### src/rtl/skin_pkg.sv
// Shared definitions for the skin / background-difference frame sequencer:
// state encoding, default frame geometry and frame size derivation.
package skin_pkg;

  typedef enum logic [1:0] {
    ST_IDLE    = 2'd0,
    ST_SKIN    = 2'd1,
    ST_CAPTURE = 2'd2,
    ST_COMPARE = 2'd3
  } seq_state_t;

  localparam int DEF_FRAME_W = 160;
  localparam int DEF_FRAME_H = 120;
  localparam int DEF_ADDR_W  = 15;
  localparam int DEF_RD_LAT  = 1;

  function automatic int frame_pixels(input int w, input int h);
    return w * h;
  endfunction

endpackage

### src/rtl/skin_frame_sequencer_pix_addr_counter.sv
// Saturating per-frame pixel counter. The sof pixel is address 0; the count
// saturates at FRAME_PIXELS so overflow stays asserted until the next sof.
module pix_addr_counter #(
  parameter int ADDR_W       = 15,
  parameter int FRAME_PIXELS = 19200
) (
  input  logic              clk,
  input  logic              rst,
  input  logic              en_i,
  input  logic              sof_i,
  output logic [ADDR_W-1:0] addr_o,
  output logic              last_o,
  output logic              overflow_o
);

  // One extra bit so the saturated value FRAME_PIXELS is representable even
  // when FRAME_PIXELS == 2**ADDR_W.
  localparam int CW = ADDR_W + 1;
  localparam logic [CW-1:0] FP_C   = CW'(FRAME_PIXELS);
  localparam logic [CW-1:0] LAST_C = CW'(FRAME_PIXELS - 1);

  logic [CW-1:0] cnt_q, cnt_d, cur_idx;

  always_comb begin
    cur_idx = sof_i ? '0 : cnt_q;
    cnt_d   = cnt_q;
    if (en_i) begin
      if (sof_i) begin
        cnt_d = CW'(1);
      end else if (cnt_q < FP_C) begin
        cnt_d = cnt_q + CW'(1);
      end
    end
  end

  assign addr_o     = cur_idx[ADDR_W-1:0];
  assign last_o     = (cur_idx == LAST_C);
  assign overflow_o = (cur_idx >= FP_C);

  always_ff @(posedge clk) begin
    if (rst) begin
      cnt_q <= '0;
    end else begin
      cnt_q <= cnt_d;
    end
  end

endmodule

### src/rtl/skin_frame_sequencer.sv
// Frame-level sequencer: schedules background-capture / compare / skin frames
// and drives the background luma RAM strobes and the decider mode select.
module skin_frame_sequencer
  import skin_pkg::*;
#(
  parameter int FRAME_W = DEF_FRAME_W,
  parameter int FRAME_H = DEF_FRAME_H,
  parameter int ADDR_W  = DEF_ADDR_W,
  parameter int RD_LAT  = DEF_RD_LAT
) (
  input  logic              clk,
  input  logic              rst,
  input  logic              pix_valid_i,
  input  logic              pix_sof_i,
  input  logic              bg_mode_req_i,
  input  logic              recapture_i,
  output logic              bg_we_o,
  output logic              bg_re_o,
  output logic [ADDR_W-1:0] bg_addr_o,
  output logic              use_bg_o,
  output logic              cmp_valid_o,
  output logic              bg_ready_o,
  output logic              frame_done_o,
  output logic              err_short_o,
  output logic              err_long_o,
  output seq_state_t        state_o
);

  localparam int FRAME_PIXELS = frame_pixels(FRAME_W, FRAME_H);

  // Stream protocol: a pixel is transferred in every cycle pix_valid_i is high
  // (no backpressure); pix_sof_i is meaningful only together with pix_valid_i.
  seq_state_t           state_q, cur_state;
  logic                 recap_pend_q;
  logic                 bg_ready_q;
  logic                 err_short_q;
  logic                 err_long_q;
  logic                 frame_open_q;
  logic [RD_LAT-1:0]    cmp_sr_q;

  logic                 sof;
  logic                 active;
  logic                 cap_start;
  logic                 last;
  logic                 overflow;
  logic [ADDR_W-1:0]    addr;

  assign sof = pix_valid_i & pix_sof_i;

  // Frame type is decided on the sof pixel itself so that pixel already
  // carries the new frame's RAM strobes.
  always_comb begin
    cur_state = state_q;
    if (sof) begin
      if (!bg_mode_req_i) begin
        cur_state = ST_SKIN;
      end else if (!bg_ready_q || recap_pend_q) begin
        cur_state = ST_CAPTURE;
      end else begin
        cur_state = ST_COMPARE;
      end
    end
  end

  assign active    = pix_valid_i && (cur_state != ST_IDLE);
  assign cap_start = sof && (cur_state == ST_CAPTURE);

  pix_addr_counter #(
    .ADDR_W       (ADDR_W),
    .FRAME_PIXELS (FRAME_PIXELS)
  ) u_cnt (
    .clk        (clk),
    .rst        (rst),
    .en_i       (active),
    .sof_i      (sof),
    .addr_o     (addr),
    .last_o     (last),
    .overflow_o (overflow)
  );

  assign bg_we_o      = !rst && active && (cur_state == ST_CAPTURE) && !overflow;
  assign bg_re_o      = !rst && active && (cur_state == ST_COMPARE) && !overflow;
  assign frame_done_o = !rst && active && last;
  assign bg_addr_o    = addr;

  always_ff @(posedge clk) begin
    if (rst) begin
      state_q      <= ST_IDLE;
      recap_pend_q <= 1'b0;
      bg_ready_q   <= 1'b0;
      err_short_q  <= 1'b0;
      err_long_q   <= 1'b0;
      frame_open_q <= 1'b0;
      cmp_sr_q     <= '0;
    end else begin
      state_q      <= cur_state;
      recap_pend_q <= (recap_pend_q && !cap_start) || recapture_i;
      if (cap_start) begin
        bg_ready_q <= 1'b0;
      end
      if (active && last && (cur_state == ST_CAPTURE)) begin
        bg_ready_q <= 1'b1;
      end
      if (sof && frame_open_q) begin
        err_short_q <= 1'b1;
      end
      if (active && overflow) begin
        err_long_q <= 1'b1;
      end
      if (sof) begin
        frame_open_q <= 1'b1;
      end
      if (active && last) begin
        frame_open_q <= 1'b0;
      end
      cmp_sr_q <= (cmp_sr_q << 1) | RD_LAT'(bg_re_o);
    end
  end

  assign use_bg_o    = (state_q == ST_COMPARE);
  assign cmp_valid_o = cmp_sr_q[RD_LAT-1];
  assign bg_ready_o  = bg_ready_q;
  assign err_short_o = err_short_q;
  assign err_long_o  = err_long_q;
  assign state_o     = state_q;

endmodule

### config.mk
export PLATFORM = ihp-sg13g2
export DESIGN_NAME = skin_frame_sequencer
export DESIGN_NICKNAME = d
export VERILOG_FILES = /design/src/rtl/skin_pkg.sv /design/src/rtl/skin_frame_sequencer_pix_addr_counter.sv /design/src/rtl/skin_frame_sequencer.sv
export SDC_FILE = /design/constraint.sdc
export NUM_CORES = 1
export LEC_CHECK = 0
export BUFFER_PORTS_ARGS = -buffer_cell sg13g2_buf_2
export CORE_MARGIN = 17
export CORE_UTILIZATION = 45
export CTS_CLUSTER_SIZE = 6
export DETAILED_ROUTE_END_ITERATION = 12
export PLACE_DENSITY_LB_ADDON = 0.25
export SLEW_MARGIN = 20
export SYNTH_ARGS = -nofsm -noshare
export SYNTH_HDL_FRONTEND = slang
export SYNTH_SLANG_ARGS = --single-unit
### constraint.sdc
create_clock -name clk -period 1.11 [get_ports clk]
set_input_delay 0.111 -clock clk [delete_from_list [all_inputs] [get_ports clk]]
set_output_delay 0.111 -clock clk [all_outputs]
set_load 0.1 [all_outputs]
# Yosys cells after proc, flatten, opt, wreduce, memory -nomap -nowiden
# Cells that the tools add are included.
op_classes:
  magnitude_cmp: 2
  addsub: 1
  reduce_logical: 24
  mux: 8
  n_bitwise: 1
  n_eq_ne: 4
op_table:
  columns: ["operator", "count"]
  rows:
  - ["two-way mux 16 bit", 3]
  - ["adder 16 x 1 -> 16 bit (second input constant)", 1]
  - ["equality test 16 x 15 -> 1 bit (second input constant)", 1]
  - [">= comparator 16 x 15 -> 1 bit (second input constant)", 1]
  - ["less-than comparator 16 x 15 -> 1 bit (second input constant)", 1]
  - ["logical AND 1 bit", 13]
  - ["equality test 2 bit (second input constant)", 3]
  - ["nonzero test 2 bit", 3]
  - ["zero test 1 bit", 4]
  - ["two-way mux 2 bit", 2]
  - ["two-way mux 1 bit", 3]
  - ["logical OR 1 bit", 2]
  - ["AND reduction 2 bit", 1]
  - ["OR reduction 2 bit", 1]
  - ["AND 1 bit", 1]
word_totals:
  input_bits: 6
  output_inout_bits: 25
  elab_cells: 48
  register_bits: 24

# Depth between registers and ports, before layout
# Gate-level depths: netlist of run 1.
depth:
  ltp_word: 10
  mapped_depth: 7
  mapped_depth_nobuf: 5

# By module
# A second synthesis of run 1 with hierarchy kept.
hier_totals:
  cells_unflattened: 185
  area_unflattened_um2: 2757.8
modules_own_cells:
  columns: ["module", "seq_area_each_um2", "cells_per_inst", "area_each_um2", "n_inst"]
  rows:
  - ["pix_addr_counter", 783.8, 136, 1965.0, 1]
  - ["skin_frame_sequencer", 391.9, 49, 792.8, 1]

# Least setup slack after synthesis of run 1
# OpenSTA, ideal clock, no wires.
synth_path:
  kind: "reg2out"
  from: "register state_q[0], in the netlist state_o[0]"
  to: "output frame_done_o"
  stages_incl_launch_ff: 5
  required_time_ns: 0.999
  slack_ns: -0.478
  path_buffers: 0
  t_arrival_ns: 1.477
  path_cell_list: "dfrbpq_1 nor3_1 nor2b_1 nand4_1 nor2_1"
synth_between:
  elab_chain_cells: 5
synth_rtl:
  columns: ["element", "line", "rtl"]
  rows:
  - ["start: declaration", "skin_frame_sequencer.sv:33", "seq_state_t state_q, cur_state;"]
  - ["start signal: assignment", "skin_frame_sequencer.sv:96", "state_q <= cur_state;"]
  - ["two-way mux 2 bit", "skin_frame_sequencer.sv:54", "if (sof) begin"]
  - ["nonzero test 2 bit", "skin_frame_sequencer.sv:65", "assign active = pix_valid_i && (cur_state != ST_IDLE);"]
  - ["logical AND 1 bit", "skin_frame_sequencer.sv:65", null]
  - ["logical AND 1 bit (2 in a row)", "skin_frame_sequencer.sv:83", "assign frame_done_o = !rst && active && last;"]
  - ["end: declaration", "skin_frame_sequencer.sv:23", "output logic frame_done_o,"]
# Every way passes these cells.

# Worst setup path in the final report of run 1
layout_path:
  from: "register u_cnt.cnt_q[5]"
  to: "output frame_done_o"
layout_between:
  elab_chain_cells: 3
layout_rtl:
  columns: ["element", "line", "rtl"]
  rows:
  - ["start: declaration", "skin_frame_sequencer_pix_addr_counter.sv:22", "logic [CW-1:0] cnt_q, cnt_d, cur_idx;"]
  - ["start signal: assignment", "skin_frame_sequencer_pix_addr_counter.sv:44", "cnt_q <= cnt_d;"]
  - ["two-way mux 16 bit", "skin_frame_sequencer_pix_addr_counter.sv:25", "cur_idx = sof_i ? '0 : cnt_q;"]
  - ["equality test 16 x 15 -> 1 bit", "skin_frame_sequencer_pix_addr_counter.sv:37", "assign last_o = (cur_idx == LAST_C);"]
  - ["logical AND 1 bit", "skin_frame_sequencer.sv:83", null]
# Every way passes these cells.

==> impl_metrics.yaml, run 1 <==
floorplan:
  n_tap_cell: 0
  rows: 19
  floorplan.initialDensity_pct: 47.4
  io_pins: 31
  floorplan.die.height_um: 109
  die_area_mm2: 0.0119
  floorplan.core_area_mm2: 0.00534
  chipWidth_um: 109
detailed_routing:
  number_of_vias_after_detailed_routing: 1506
  routed_wirelength_mm: 5.85
  drt_pre_antenna_iters: 4
  drc_errors: 0
  detail-route-antenna-nets: 0
  route.detailed.wl_per_inst_um: 22.2
  drt-initial-drc-count: 123
  avgViaCountPerCell: 5.70
worst_setup_path:
  timing_worst_setup_path_type: "reg -> out"
  crit_fanout: 3
  timing.critical_path.from_type: "flip-flop"
  cp_data_arrival_time_ns: 1.19
  critPathCaptureType: "primary output"
  crit_required_ns: 1.00
synthesis:
  synthesis.instances: 170
  synth_sequential_area_ratio_pct: 46.4
  post_synthesis_cell_area_mm2: 0.00253
  synth_top_cells_by_area: "sg13g2_dfrbpq_1 46%, sg13g2_a21o_1 7.0%, sg13g2_a21oi_1 6.1%"
  syn-mean-instance-area_um2: 14.9
  synth.ff_latch_count: 24
  warning_count_from_the_yosys_run: 1
  synth.largest_area_cell: "sg13g2_dfrbpq_1"
  synth.lib_cells_used.distinct: 25
  synth_largest_type_area_fraction_pct: 46.4
sta:
  finalWorstSetupSlack_ns: -0.192
  max_freq_mhz: 768
  setup_repair_after_global_routing_missed_its_margin: "true"
  number_of_pins_with_negative_max_slew_slack_in_the_final_report: 0
  min_period_ns: 1.30
  drv_fanout: 0
  timing.final.setup_violations: 18
  max-slew-margin-rel_pct: 91.1
  timing.final.crit_share_pct: 117
  clock-skew-final_ns: 0.00661
  endpoints_failing_hold: 0
  worst-slew-pin-transition_ns: 0.223
  hold_slack_ns: 0.0816
clocking:
  tritoncts.num_buffers: 5
  clk_pin_slew_ns: 0.05
  cts_tree: "built"
  worstSkewPairLatency_ns: 0.20
  cts_max_level: 2
  clock_tree.root_cell: "sg13g2_buf_4"
  cts.hold.buffers_added: 0
  tritoncts_num_sinks: 24
  ctsLongestPathBuffers: 2
pwr:
  vdd_drop_max_uv: 9030
  static_leakage_nw: 134
  power.density_cell_area_mw_per_mm2: 486
  intPower_mw: 1.46
  net-switching-power_mw: 0.318
  seq_power_share_pct: 66.8
  share_comb_of_total_power_pct: 11.2
  clock_share_of_power_pct: 22.0
  switching_share_pct: 17.8
  p_total_mw: 1.78
grt:
  grt_pass1_wl_mm: 9.08
  grt_antenna_before_repair: 0
  globalRouteOverflowTotal: 0
  grt_max_degree: 9
  gr-usage-all-layers_pct: 6.85
  first_global_vias: 1422
final_layout:
  layout-area-overhead-vs-synth_pct: 44.5
  drive_gt1_share_pct: 30.3
  postLayoutCoreUtil_pct: 68.6
  most_common_library_cell_in_the_layout_ignoring_fill_and_taps: "sg13g2_buf_1"
  fillers: 248
  antenna-diode-count: 0
  finalNetCount: 269
  most_used_cells_in_the_layout_excluding_fill_and_tap_cells: "32 x sg13g2_buf_1, 31 x sg13g2_buf_2, 24 x sg13g2_tiehi"
flow_run:
  maxCapViolations: 0
outcome:
  status: "complete, but fails checks"
  violations_in_the_final_reports: "negative setup slack"
place:
  post-place-ws_ns: -0.0621
  gpl.final_weighted_congestion: 0.478
  placement.io_buffers: 30
  place_hpwl_mm: 4.17
hold_path:
  type_of_the_tightest_min_delay_check: "in -> reg"
## per-stage QoR
step | instance area, µm² | TNS (ns) | cells
after detailed placement | 3220 | -0.558 | 243
after CTS | 3580 | -0.879 | 261
after global placement | 3220 | 0 | 243
after floorplan | 2740 | -0.632 | 193
after global routing | 3660 | -2.84 | 264
final | 3660 | -1.47 | 264
## Yosys cell counts
| master | number |
|---|---|
| sg13g2_dfrbpq_1 | 24 |
| sg13g2_nor2_1 | 21 |
| sg13g2_a21oi_1 | 17 |
| sg13g2_inv_1 | 16 |
| sg13g2_nand3_1 | 15 |
| sg13g2_a21o_1 | 14 |
| sg13g2_and2_1 | 11 |
| sg13g2_nand2_1 | 8 |
| sg13g2_o21ai_1 | 7 |
| sg13g2_nor2b_1 | 6 |
| sg13g2_and3_1 | 3 |
| sg13g2_and4_1 | 3 |
| sg13g2_buf_1 | 3 |
| sg13g2_buf_8 | 3 |
| sg13g2_nand2b_1 | 3 |
| sg13g2_nand4_1 | 3 |
| sg13g2_nor3_1 | 3 |
| sg13g2_buf_2 | 2 |
| sg13g2_nor4_1 | 2 |
| sg13g2_a221oi_1 | 1 |
| sg13g2_a22oi_1 | 1 |
| sg13g2_buf_4 | 1 |
| sg13g2_nand2_2 | 1 |
| sg13g2_nor3_2 | 1 |
| sg13g2_tiehi | 1 |
## layout make-up
class	count	area, µm²	area share [%]
multi-input cells	120	1220	33.4
flip-flops and latches	24	1190	32.6
repair buffers	72	887	24.2
tie cells	24	174	4.75
clock buffers	8	94.3	2.58
inverters	16	88.9	2.43
## kinds of logic (layout without fill, tap and decap cells)
kind of cell	after synthesis	after routing	synth area share (%)
compound gates	40	40	16.6
buf+inv	25	96	8.38
flops	24	24	46.4
other cells	1	24	0.286
simple gates	80	80	28.3
## final timing paths
check,from,endpoint,slack (ns),cells past startpoint
hold / removal,recapture_i,recap_pend_q,0.08,3
setup reg to reg,u_cnt.cnt_q[5],u_cnt.cnt_q[14],-0.14,7
setup / recovery,u_cnt.cnt_q[5],frame_done_o,-0.19,6
hold reg to reg,err_short_o,err_short_o,0.28,2
## what timing repair did
item	4_1_cts	5_1_grt
endpoints found under the hold margin	0	0
setup buffers	15	5
gates cloned	0	0
setup endpoints to repair	18	23
pin swaps	17	9
resized for setup	21	17
## registers in the layout, summed over array words and instances, names as in the netlist
register	cells
recap_pend_q	1
err_long_o	1
err_short_o	1
state_o	2
u_cnt.cnt_q	16
frame_open_q	1
cmp_valid_o	1
bg_ready_o	1
## metal layers
layer | wire length [µm] | global-route usage, % | share of wire [%]
Metal2 | 3200 | 19.9 | 55
Metal3 | 2270 | 8.97 | 39
Metal4 | 376 | 0.0812 | 6.4
Metal5 | 0 | 0 | 0
## power by group through the flow
stage	clock (mW)	sequential, mW	combinational (mW)
after floorplan	0	1.22	0.0941
after global placement	0	1.20	0.139
after detailed placement	0	1.20	0.144
after CTS	0.404	1.19	0.187
after global routing	0.435	1.19	0.212
final	0.392	1.19	0.199
## worst max-delay path: stages (launching register included)
cell             delay (ns)
sg13g2_dfrbpq_1        0.21
sg13g2_nand3_1         0.16
sg13g2_nor3_2          0.16
sg13g2_nand4_1         0.13
sg13g2_buf_2           0.12
sg13g2_nor2_2          0.10
sg13g2_buf_16          0.11
Note: power is estimated with default switching activity, not from simulation.
==> inputs of run 2 (changes only) <==
Settings changed: CORE_UTILIZATION 45 to 25, RECOVER_POWER from default to 100.
==> run 2 against run 1 <==
The run still ends with negative setup slack unresolved. Sequential cell count did not move. Routed wire length is 10% lower. Critical path depth did not move. Cell area up 7.0%. Sequential share of layout area is 2.4 points lower. Critical path type unchanged.
==> impl_metrics.yaml, run 2 (synthesized netlist as in run 1, its figures left out) <==
worst_setup_path:
  timing.critical_path.from_type: "flip-flop"
  cp_data_arrival_time_ns: 1.15
  crit_required_ns: 1.00
  crit_fanout: 2
  critPathCaptureType: "primary output"
  timing_worst_setup_path_type: "reg -> out"
floorplan:
  n_tap_cell: 0
  rows: 26
  floorplan.core_area_mm2: 0.00986
  floorplan.initialDensity_pct: 25.7
  chipWidth_um: 135
  die_area_mm2: 0.0181
  floorplan.die.height_um: 135
  io_pins: 31
outcome:
  violations_in_the_final_reports: "negative setup slack"
  status: "complete, but fails checks"
final_layout:
  fillers: 656
  postLayoutCellArea_mm2: 0.00392
  register_area_mm2: 0.00118
  drive_gt1_share_pct: 25.2
  registers.top_by_ff_count: "u_cnt.cnt_q"
  finalNetCount: 275
  layout-area-overhead-vs-synth_pct: 54.7
  largest_reg_flops: 16
  multi_input_comb_area_mm2: 0.00124
  postLayoutCoreUtil_pct: 39.8
  most_common_library_cell_in_the_layout_ignoring_fill_and_taps: "sg13g2_buf_1"
  most_used_cells_in_the_layout_excluding_fill_and_tap_cells: "48 x sg13g2_buf_1, 24 x sg13g2_tiehi, 20 x sg13g2_dfrbpq_1"
  antenna-diode-count: 0
clocking:
  worstSkewPairLatency_ns: 0.19
  tritoncts.num_buffers: 5
  clock_tree.root_cell: "sg13g2_buf_4"
  cts_max_level: 2
  tritoncts_num_sinks: 24
  ctsLongestPathBuffers: 2
  cts_tree: "built"
  clk_pin_slew_ns: 0.05
detailed_routing:
  wl_metal3_mm: 2.11
  routed_wirelength_mm: 5.25
  metal4_length_um: 46
  drt-initial-drc-count: 54
  number_of_vias_after_detailed_routing: 1378
  metal2Wirelength_mm: 3.09
  drt_pre_antenna_iters: 4
  drc_errors: 0
  detail-route-antenna-nets: 0
  route.detailed.wl_per_inst_um: 19.5
  avgViaCountPerCell: 5.10
place:
  gpl.final_weighted_congestion: 0.470
  placement.io_buffers: 30
  place_hpwl_mm: 4.25
  place_area_mm2: 0.00350
  post-place-ws_ns: -0.0616
sta:
  finalSetupTns_ns: -1.72
  finalWorstSetupSlack_ns: -0.151
  min_period_ns: 1.26
  endpoints_failing_hold: 0
  max_freq_mhz: 793
  setup_repair_after_global_routing_missed_its_margin: "true"
  max-slew-margin-rel_pct: 83.3
  drv_fanout: 0
  worst-slew-pin-transition_ns: 0.419
  timing.final.setup_violations: 22
  number_of_pins_with_negative_max_slew_slack_in_the_final_report: 0
  timing.final.crit_share_pct: 114
  clock-skew-final_ns: 0.00319
hold_path:
  type_of_the_tightest_min_delay_check: "in -> reg"
grt:
  grt_antenna_before_repair: 0
  first_global_vias: 1436
  globalRouteOverflowTotal: 0
  grt_max_degree: 9
  grt_pass1_wl_mm: 8.37
  gr-usage-all-layers_pct: 4.16
pwr:
  intPower_mw: 1.48
  share_comb_of_total_power_pct: 12.0
  power.density_cell_area_mw_per_mm2: 459
  static_leakage_nw: 395
  vdd_drop_max_uv: 2780
  clock_share_of_power_pct: 22.0
  switching_share_pct: 17.8
  net-switching-power_mw: 0.319
  seq_power_share_pct: 66.1
flow_run:
  maxCapViolations: 0
[run 2: cell count changes in the layout (fill, tap and decap cells not counted), moves of 4 or more]
cell             previous run  this run
sg13g2_buf_2               31        12
sg13g2_buf_1               32        48
sg13g2_buf_16               6        12
sg13g2_dfrbpq_1            14        20
sg13g2_dfrbpq_2            10         4
sg13g2_a21oi_1             12         8
sg13g2_a21oi_2              5         9
sg13g2_buf_4                7        11
[run 2: through the flow]
step | hold WS (ns) | cells | power [mW]
final | 0.0765 | 270 | 1.80
after global routing | 0.0628 | 270 | 1.86
after CTS | 0.0701 | 270 | 1.78
after detailed placement | 0.279 | 257 | 1.36
after global placement | 0.277 | 257 | 1.36
after floorplan | 0.206 | 193 | 1.31
[run 2: power groups by stage]
| stage | combinational, mW | clock [mW] | sequential [mW] |
|---|---|---|---|
| 6_report | 0.215 | 0.395 | 1.19 |
| 4_1_cts | 0.183 | 0.412 | 1.19 |
| 5_1_grt | 0.230 | 0.443 | 1.19 |
| 3_3_place_gp | 0.157 | 0 | 1.20 |
| 3_5_place_dp | 0.157 | 0 | 1.20 |
| 2_1_floorplan | 0.0941 | 0 | 1.22 |
[run 2: path summary, 6_finish.rpt]
path,start,endpoint,slack (ns),cells after the start
setup / recovery,u_cnt.cnt_q[3],frame_done_o,-0.15,6
hold / removal,recapture_i,recap_pend_q,0.08,3
setup reg to reg,u_cnt.cnt_q[14],u_cnt.cnt_q[13],-0.12,9
hold reg to reg,err_short_o,err_short_o,0.29,2
[run 2: final cells by class]
type / count / area share [%]
Clock buffer: 8 / 2.41
Inverter: 16 / 2.22
Multi-Input combinational cell: 120 / 31.7
Sequential cell: 24 / 30.2
Tie cell: 24 / 4.44
Timing Repair Buffer: 78 / 29.0
[run 2: worst max-delay path, cell delays in order, from the launching register on]
cell and delay [ns]:
sg13g2_dfrbpq_1 0.19, sg13g2_nand4_1 0.16, sg13g2_nor3_2 0.14, sg13g2_nand4_1 0.13
sg13g2_buf_2 0.11, sg13g2_nor2_2 0.10, sg13g2_buf_16 0.12
[run 2: timing repair]
action                                  CTS  global route
hold endpoints to repair                  0             0
setup buffers                             6             4
gates cloned                              0             0
pin swaps                                11            12
hold buffers                              0             0
endpoints found under the setup margin   16            29
resized for setup                        16            30
[run 2: layer usage]
metal	vias to the layer above	track usage [%]	share of wire, %
Metal1	772	-	-
Metal2	594	10.6	59
Metal3	12	6.51	40
Metal4	0	0	0.88
Metal5	-	0	0
==> inputs of run 3 (changes only) <==
Settings changed: ABC_AREA from default to 1.
==> run 3 against run 2 <==
The flow still finishes with violations (negative setup slack). Synthesized cell count is 5.3% higher. Fmax is 4.5% lower. Clock skew is 0.00088 ns higher. Critical path type unchanged. Critical endpoint is now bg_re_o.
==> impl_metrics.yaml, run 3 <==
worst_setup_path:
  crit-reg2reg-capture: "err_long_o"
  timing.critical_path.slowest_stage_cell: "sg13g2_dfrbpq_2"
  worstSetupStartpoint: "u_cnt.cnt_q[12]"
  setup.reg_to_reg.worst_slack_ns: -0.20
  crit_fanout: 2
  r2r_start: "u_cnt.cnt_q[12]"
  crit_path_end: "bg_re_o"
  worstRegToRegCells: 15
  timing.critical_path.from_type: "flip-flop"
  timing_worst_setup_path_type: "reg -> out"
  cp_data_arrival_time_ns: 1.21
  timing.critical_path.slowest_cell_delay_ns: 0.20
  crit_path_cell_chain: "o21ai_1, inv_1, nor2_2, buf_2, nand2_2, nand2_2, nor2_2, inv_2, nor4_2, buf_16"
  critPathCaptureType: "primary output"
  crit_required_ns: 1.00
clocking:
  tritoncts_num_sinks: 24
  clock_tree.root_cell: "sg13g2_buf_4"
  clk_pin_slew_ns: 0.05
  cts_tree: "built"
  tritoncts.num_buffers: 5
  ctsLongestPathBuffers: 2
  cts_max_level: 2
  worstSkewPairLatency_ns: 0.20
  cts.hold.buffers_added: 0
sta:
  min_period_ns: 1.32
  max-slew-margin-rel_pct: 83.1
  drv_fanout: 0
  number_of_pins_with_negative_max_slew_slack_in_the_final_report: 0
  timing.final.setup_violations: 20
  setup_repair_after_global_routing_missed_its_margin: "true"
  endpoints_failing_hold: 0
  finalWorstSetupSlack_ns: -0.211
  max_freq_mhz: 757
  worst-slew-pin-transition_ns: 0.424
  timing.final.crit_share_pct: 119
  clock-skew-final_ns: 0.00407
  finalSetupTns_ns: -1.57
floorplan:
  io_pins: 31
  chipWidth_um: 133
  floorplan.initialDensity_pct: 26.2
  floorplan.die.height_um: 133
  n_tap_cell: 0
  rows: 25
  floorplan.core_area_mm2: 0.00930
  die_area_mm2: 0.0176
synthesis:
  synthesis.instances: 179
  yosys-top-cells-count: "30 x sg13g2_inv_1, 30 x sg13g2_nand2_1, 28 x sg13g2_nor2_1"
  synth_top_cells_by_area: "sg13g2_dfrbpq_1 48%, sg13g2_nand2_1 8.9%, sg13g2_nor2_1 8.3%"
  synth.ff_latch_count: 24
  warning_count_from_the_yosys_run: 1
  synth_sequential_area_ratio_pct: 48.2
  synth.lib_cells_used.distinct: 23
  post_synthesis_cell_area_mm2: 0.00244
  syn-mean-instance-area_um2: 13.6
  synth-main-ff-cell: "sg13g2_dfrbpq_1"
  synth_largest_type_area_fraction_pct: 48.2
  synth.largest_area_cell: "sg13g2_dfrbpq_1"
grt:
  grt_pass1_wl_mm: 8.84
  gr-usage-all-layers_pct: 4.49
  first_global_vias: 1441
  grt_antenna_before_repair: 0
  globalRouteOverflowTotal: 0
  grt_max_degree: 9
pwr:
  vdd_drop_max_uv: 5490
  static_leakage_nw: 352
  power.density_cell_area_mw_per_mm2: 443
  p_total_mw: 1.86
detailed_routing:
  drc_errors: 0
  drt-initial-drc-count: 44
  drt_pre_antenna_iters: 4
  route.detailed.wl_per_inst_um: 18.8
  detail-route-antenna-nets: 0
  wl_metal3_mm: 2.32
  routed_wirelength_mm: 5.46
  metal4_length_um: 130
  number_of_vias_after_detailed_routing: 1404
  avgViaCountPerCell: 4.82
  metal2Wirelength_mm: 3.02
place:
  place_hpwl_mm: 4.13
  placedCellCount: 265
  placement.io_buffers: 30
  gpl.final_weighted_congestion: 0.465
  post-place-ws_ns: -0.114
final_layout:
  postLayoutCoreUtil_pct: 45.1
  antenna-diode-count: 0
  most_used_cells_in_the_layout_excluding_fill_and_tap_cells: "53 x sg13g2_buf_1, 28 x sg13g2_inv_1, 24 x sg13g2_tiehi"
  layout-area-overhead-vs-synth_pct: 72.1
  register_area_mm2: 0.00119
  drive_gt1_share_pct: 33.7
  layout.cells.non_filler: 291
  fillers: 588
  registers.top_by_ff_count: "u_cnt.cnt_q"
  largest_reg_flops: 16
  finalNetCount: 296
  most_common_library_cell_in_the_layout_ignoring_fill_and_taps: "sg13g2_buf_1"
  multi_input_comb_area_mm2: 0.00119
outcome:
  violations_in_the_final_reports: "negative setup slack"
  status: "complete, but fails checks"
hold_path:
  type_of_the_tightest_min_delay_check: "in -> reg"
flow_run:
  maxCapViolations: 0
[run 3: cell count changes after synthesis, sizes merged, moves of 3 or more]
cell   previous run  this run
nand3            15         9
nor2             21        31
and2             11         1
nand2             9        35
and3              3         0
buf               9         4
a21o             14         0
inv              16        31
and4              3         0
[run 3: final cells by class]
cell class                      instances  area share (%)
Sequential cell                        24            28.3
Inverter                               31            4.24
Multi-Input combinational cell        119            28.4
Clock buffer                            8            2.25
Tie cell                               24            4.15
Timing Repair Buffer                   85            32.6
[run 3: kinds of logic (layout without fill, tap and decap cells)]
kind of cell	after synthesis	after routing	synth area share (%)
AOI/OAI and AO/OA	23	23	8.78
buffers and inverters	35	124	9.67
DFF	24	24	48.2
other	1	24	0.298
and+or+nand+nor	96	96	33.0
[run 3: worst min-delay path by stage]
stage | startpoint | end | slack, ns | depth (start not counted)
2_1_floorplan | rst | state_o[1] | 0.18 | 1
6_report | recapture_i | recap_pend_q | 0.09 | 3
4_1_cts | recapture_i | recap_pend_q | 0.08 | 3
3_5_place_dp | err_short_o | err_short_o | 0.28 | 2
5_1_grt | recapture_i | recap_pend_q | 0.09 | 3
3_3_place_gp | err_short_o | err_short_o | 0.28 | 2
[run 3: per-stage QoR]
stage,hold WS [ns],cell area (µm²)
after floorplan,0.175,2670
after detailed placement,0.276,3720
after global routing,0.0924,4200
final,0.0895,4200
after CTS,0.0827,4140
after global placement,0.276,3720
[run 3: what timing repair did]
action | CTS | global route
setup buffers | 20 | 3
resized for setup | 32 | 18
pin swaps | 16 | 7
endpoints found under the setup margin | 14 | 23
[run 3: worst max-delay path, delay by kind of cell (launching register included)]
kind / cells / cell delay [ns]
simple gates: 5 / 0.41
compound gates: 1 / 0.09
flops: 1 / 0.20
buf+inv: 4 / 0.34
[run 3: per-layer routing]
layer   GRT usage (%)  vias to the layer above  part of all wire, %
Metal4              0                        0                  2.4
Metal5              0                        -                    0
Metal1              -                      781                    -
Metal3           6.96                       26                   42
Metal2           11.5                      597                   55
[run 3: report_power, final]
group / internal [mW] / switching [mW]
clock: 0.197 / 0.204
combinational: 0.115 / 0.144
sequential: 1.19 / 0.00679
